===== config.mk =====
export PLATFORM = ihp-sg13g2
export DESIGN_NAME = register_file
export DESIGN_NICKNAME = d
export VERILOG_FILES = /design/src/rtl/register_file.sv
export SDC_FILE = /design/constraint.sdc
export NUM_CORES = 2
export LEC_CHECK = 0
export ABC_AREA = 1
export BUFFER_PORTS_ARGS = -buffer_cell sg13g2_buf_2
export CAP_MARGIN = 10
export CORE_ASPECT_RATIO = 1.5
export CORE_UTILIZATION = 55
export DETAILED_ROUTE_END_ITERATION = 6
export GPL_ROUTABILITY_DRIVEN = 1
export GPL_TIMING_DRIVEN = 0
export PLACE_DENSITY = 0.7
export SETUP_SLACK_MARGIN = 0.1
export SYNTH_ARGS = -nofsm -noshare
export SYNTH_HDL_FRONTEND = slang
export SYNTH_SLANG_ARGS = --single-unit
export TNS_END_PERCENT = 20

===== constraint.sdc =====
create_clock -name clock -period 1.4 [get_ports clock]
set_input_delay 0.28 -clock clock [delete_from_list [all_inputs] [get_ports clock]]
set_output_delay 0.28 -clock clock [all_outputs]
set_load 0.02 [all_outputs]

===== src/rtl/register_file.sv =====
// MIPS 32x32 register file: two combinational read ports, one synchronous write port.
// Define REGFILE_BYPASS_EN to forward same-cycle write data to matching read ports.
module register_file #(
    parameter logic [31:0] SP_RESET = 32'h7FFF_EFFC,
    parameter logic [31:0] GP_RESET = 32'h1000_8000
) (
    input  logic        clock,
    input  logic        reset_n,
    input  logic [4:0]  read_register1,
    input  logic [4:0]  read_register2,
    input  logic [4:0]  write_register,
    input  logic [31:0] write_data,
    input  logic        reg_write,
    output logic [31:0] read_data1,
    output logic [31:0] read_data2
);

    logic [31:0] regs_q [31:1];
    logic [31:0] regs_d [31:1];
    logic        wr_en;

    assign wr_en = reg_write && (write_register != 5'd0);

    always_comb begin
        regs_d = regs_q;
        if (wr_en) begin
            regs_d[write_register] = write_data;
        end
    end

    always_ff @(posedge clock or negedge reset_n) begin
        if (!reset_n) begin
            for (int i = 1; i < 32; i++) begin
                if (i == 28) begin
                    regs_q[i] <= GP_RESET;
                end else if (i == 29) begin
                    regs_q[i] <= SP_RESET;
                end else begin
                    regs_q[i] <= 32'h0;
                end
            end
        end else begin
            regs_q <= regs_d;
        end
    end

    // $zero has no storage; address 0 is decoded to a constant
    always_comb begin
        read_data1 = 32'h0;
        if (read_register1 != 5'd0) begin
            read_data1 = regs_q[read_register1];
        end
`ifdef REGFILE_BYPASS_EN
        if (wr_en && (write_register == read_register1)) begin
            read_data1 = write_data;
        end
`endif
    end

    always_comb begin
        read_data2 = 32'h0;
        if (read_register2 != 5'd0) begin
            read_data2 = regs_q[read_register2];
        end
`ifdef REGFILE_BYPASS_EN
        if (wr_en && (write_register == read_register2)) begin
            read_data2 = write_data;
        end
`endif
    end

endmodule


# ---- Word-level counts from Yosys, hierarchy flattened
# Cells that the tools add are included.
dict set report word_totals {
  register_bits 992
  inputBits 50
  output_inout_bits 64
}
dict set report op_classes {
  magnitude_cmp 4
  n_reduce_logical 5
  mux 9
}
# op count
set ops {}
lappend ops {{bitwise mux 992 bit} 1}
lappend ops {{binary-select mux 32 bit (select 5 bit)} 2}
lappend ops {{demux 32 bit (select 5 bit)} 1}
lappend ops {{2-to-1 mux 32 bit} 5}
lappend ops {{< comparator 5 x 6 -> 1 bit (second input constant)} 3}
lappend ops {{nonzero test 5 bit} 3}
lappend ops {{greater-or-equal comparator 5 x 1 -> 1 bit (second input constant)} 1}
lappend ops {{logical AND 1 bit} 2}

# ---- Logic depth before layout (Yosys ltp)
dict set report logic_depth {
  depth_word 5
  ltp_mapped 13
}

# ---- Worst setup path before layout
# No wires, ideal clock.
dict set report synth_path {
  path_kind {input port to output port}
  startpoint {in read_register2[2]}
  endpoint {out read_data2[18]}
  stages 11
  path_buffers 5
  arrival_ns 1.086
  setup_slack_ns 0.034
  cell_sequence {buf_8 > inv_4 > buf_16 > buf_16 > buf_16 > buf_8 > o21ai_1 > nand2_1 > a21oi_1 > nand2b_1 > nand2_1}
}
dict set report synth_between {
  elab_chain_cells 3
  elab_cells_between_ends 4
  classes_between {3 x mux; 1 x reduce/logical}
}
# item line
set synth_rtl {}
lappend synth_rtl {{start, declared} 10} ;# input logic [4:0] read_register2,
lappend synth_rtl {{binary-select mux 32 bit (select 5 bit)} 63} ;# read_data2 = regs_q[read_register2];
lappend synth_rtl {{2-to-1 mux 32 bit (implied by the code)} 63}
lappend synth_rtl {{2-to-1 mux 32 bit (*)} 62} ;# if (read_register2 != 5'd0) begin
lappend synth_rtl {{end, declared} 15} ;# output logic [31:0] read_data2
# Every way passes the cells marked *; elsewhere a longest branch is shown, timed or not. The select of a mux whose other input is x is not followed.

# ---- Worst setup path in the final report
dict set report layout_path {
  startpoint {in read_register2[2]}
  endpoint {out read_data2[9]}
}
# Same word-level chain as after synthesis.

==> flow_metrics.env <==
export IMPL_path_buf_inv=8
export IMPL_rows=146
export IMPL_clk_pin_slew_ns=0.03
export IMPL_cts_sinks=992
export IMPL_cap_violations=0
export IMPL_drt_iter0_markers=25400
export IMPL_cp_top_family="simple AND/OR/NAND/NOR gates"
export IMPL_largest_registers="regs_q x992"
export IMPL_pre_cts_slack_ns=-2.37
export IMPL_dp_hpwl_mm=520
export IMPL_ys_warn_count=1
export IMPL_crit_type="in -> out"
export IMPL_grt_util_metal3_pct=42.9
export IMPL_grt_max_degree=17
export IMPL_rsz0062_at_grt="true"
export IMPL_clockRootBuffer="buf_16"
export IMPL_cp_start_kind="primary input"
export IMPL_path_cells="buf_16, buf_8, buf_16, buf_16, buf_16, buf_8, buf_8, nand2_1, nand3_1, nand3_1, a21oi_2, nor2_2, nor2_2, buf_8"
export IMPL_netlist_instances=7995
export IMPL_ys_flop_type="dfrbpq_1"
export IMPL_synth_cell_types=25
export IMPL_num_vias=91600
export IMPL_setup_slack_ns=-1.08
export IMPL_max_freq_mhz=403
export IMPL_dr_wl_metal4_mm=205
export IMPL_skew_ns=0
export IMPL_cts_max_path_buffers=4
export IMPL_grt_ovfl_total=0
export IMPL_synth_common_cells="nand2_1 (2507), o21ai_1 (1468), dfrbpq_1 (992), a21oi_1 (610), nand3_1 (548)"
export IMPL_grt_use_total_pct=34.6
export IMPL_worst_setup_path_end_kind="output pin"
export IMPL_grt_pass1_wl_mm=823
export IMPL_avgRoutedWirePerCell_um=71.6
export IMPL_core_um2=203000
export IMPL_numCtsBuffers=173
export IMPL_finalCritPeriodShare_pct=177
export IMPL_synth_seq_cells=992
export IMPL_avgSynthCellArea_um2=14.1
export IMPL_drive_gt1_share_pct=22.7
export IMPL_gr_max_usage_layer="Metal2"
export IMPL_path_max_fanout=8
export IMPL_synth_most_common_cell="nand2_1"
export IMPL_taps=0
export IMPL_drv_fanout=1
export IMPL_fp_dieW_um=404
export IMPL_drt_first_pass_iters=7
export IMPL_leakage_nw=4970
export IMPL_fill_cells=8339
export IMPL_area_delta_synth_final_pct=33.9
export IMPL_final_max_slew_violation_count=0
export IMPL_top_register="regs_q"
export IMPL_power_density_nw_per_um2=649
export IMPL_die_height_um=589
export IMPL_crit_arrival_ns=2.20
export IMPL_antenna_found_initial=5
export IMPL_use_metal4_pct=35.2
export IMPL_dieArea_um2=238000
export IMPL_ios=114
export IMPL_setup_viol=687
export IMPL_violations="design-rule violations, max-fanout violations, negative setup slack"
export IMPL_slowest_delay_ns=0.43
export IMPL_min_period_ns=2.48
export IMPL_insertion_delay_ns=0.45
export IMPL_drc_errors=3293
export IMPL_synth_seq_area_share_pct=43.2
export IMPL_total_power_w=0.0978
export IMPL_dr_wl_metal3_mm=202
export IMPL_synth_top_area_share_pct=43.2
export IMPL_cts_tree="done"
export IMPL_grtUsagemetal2_pct=60.7
export IMPL_synth_top_cell_by_area="dfrbpq_1"
export IMPL_max_vdd_ir_drop_uv=37700
export IMPL_viasPerCell=9.51
export IMPL_hp_class="in -> reg"
export IMPL_syn_num_nets=8045
export IMPL_wl_mm=690
export IMPL_hold_viol=0
export IMPL_gp_congestion=0.844
export IMPL_port_buffers=100
export IMPL_final_nets=9683
export IMPL_wl_metal2_mm=207
export IMPL_grt_pass1_vias=69500
export IMPL_cp_required_ns=1.12
export IMPL_ant_nets=0
export IMPL_start_util_pct=55.3
export IMPL_crit_path_top_delay_cell="nand3_1"
export IMPL_synth_area_top_cells="dfrbpq_1 (43%), nand2_1 (16%), o21ai_1 (12%), buf_8 (7.3%), a21oi_1 (4.9%)"
export IMPL_hold_slack_ns=0.189
export IMPL_status="complete, but fails checks"
export IMPL_htreeDepth=5
export IMPL_slew_headroom_pct=70.9
export IMPL_netlist_area_um2=113000
export IMPL_largest_reg_flops=992
export IMPL_tightest_slew_ns=0.730
## logic make-up (layout without fill, tap and decap cells)
group	Yosys count	in the layout	synth area share, %
AOI/OAI and AO/OA	2107	2107	17.1
other	0	3	0
DFF	992	992	43.2
muxes	1	1	0.0161
and+or+nand+nor	3692	3692	25.3
buffers and inverters	1203	2843	14.4
## tightest hold or removal path, stage by stage
cell	delay [ns]
buf_2	0.06
inv_1	0.16
o21ai_1	0.10
## path summary, 6_finish.rpt
check | startpoint | to | slack (ns) | cells after the start
max | read_register2[2] | read_data2[9] | -1.08 | 14
min | write_data[12] | regs_q[972] | 0.19 | 3
max reg2reg | regs_q[296] | regs_q[296] | -0.75 | 25
min reg2reg | regs_q[860] | regs_q[860] | 0.29 | 2
max in group asynchronous | reset_n | regs_q[684] | -0.06 | 6
min in group asynchronous | reset_n | regs_q[670] | 0.41 | 3
## cell usage in the layout, fill, tap and decap left out, types with 199 or more instances in the layout
master / n
nor2_1: 270
buf_8: 497
nand2_2: 250
a21oi_1: 458
buf_2: 199
inv_1: 411
buf_4: 246
nand3_1: 548
buf_1: 837
buf_16: 564
dfrbpq_1: 900
o21ai_1: 1468
nand2_1: 2260
## layout make-up
type	instances	area (µm²)	area share [%]
Multi-Input combinational cell	5800	49900	33.1
Sequential cell	992	48800	32.4
Timing Repair Buffer	1463	23900	15.9
Buffer	731	17200	11.4
Clock buffer	177	8030	5.33
Inverter	472	2770	1.84
Antenna cell	3	16.3	0.0108
## metrics by stage
| stage | TNS (ns) | area [µm²] | util [%] | std cells |
|---|---|---|---|---|
| detailed placement | -1182.52 | 120000 | 59.0 | 8971 |
| floorplan | 0 | 113000 | - | 7995 |
| global placement | - | 114000 | 55.8 | 8095 |
| CTS | -61.62 | 146000 | 71.7 | 9440 |
| global route | -54.39 | 151000 | 74.1 | 9638 |
| finish | -118.26 | 151000 | 74.1 | 9638 |
## where the power goes
group          total (W)  switching [W]  internal (W)
sequential        0.0490        0.00366        0.0453
combinational     0.0203         0.0128       0.00747
clock             0.0285         0.0101        0.0184
## routing by layer
metal / up-vias / share of wire (%)
Metal1: 30200 / -
Metal2: 41200 / 30
Metal3: 12300 / 29
Metal4: 7914 / 30
Metal5: - / 11
## repair_timing
action / in CTS / in global routing
setup endpoints to repair: 1506 / 841
pin swaps: 413 / 320
endpoints found under the hold margin: 30 / 0
setup buffers: 265 / 195
hold buffers: 28 / 0
resized for setup: 1861 / 450
Power figures use the tool's default switching activity.
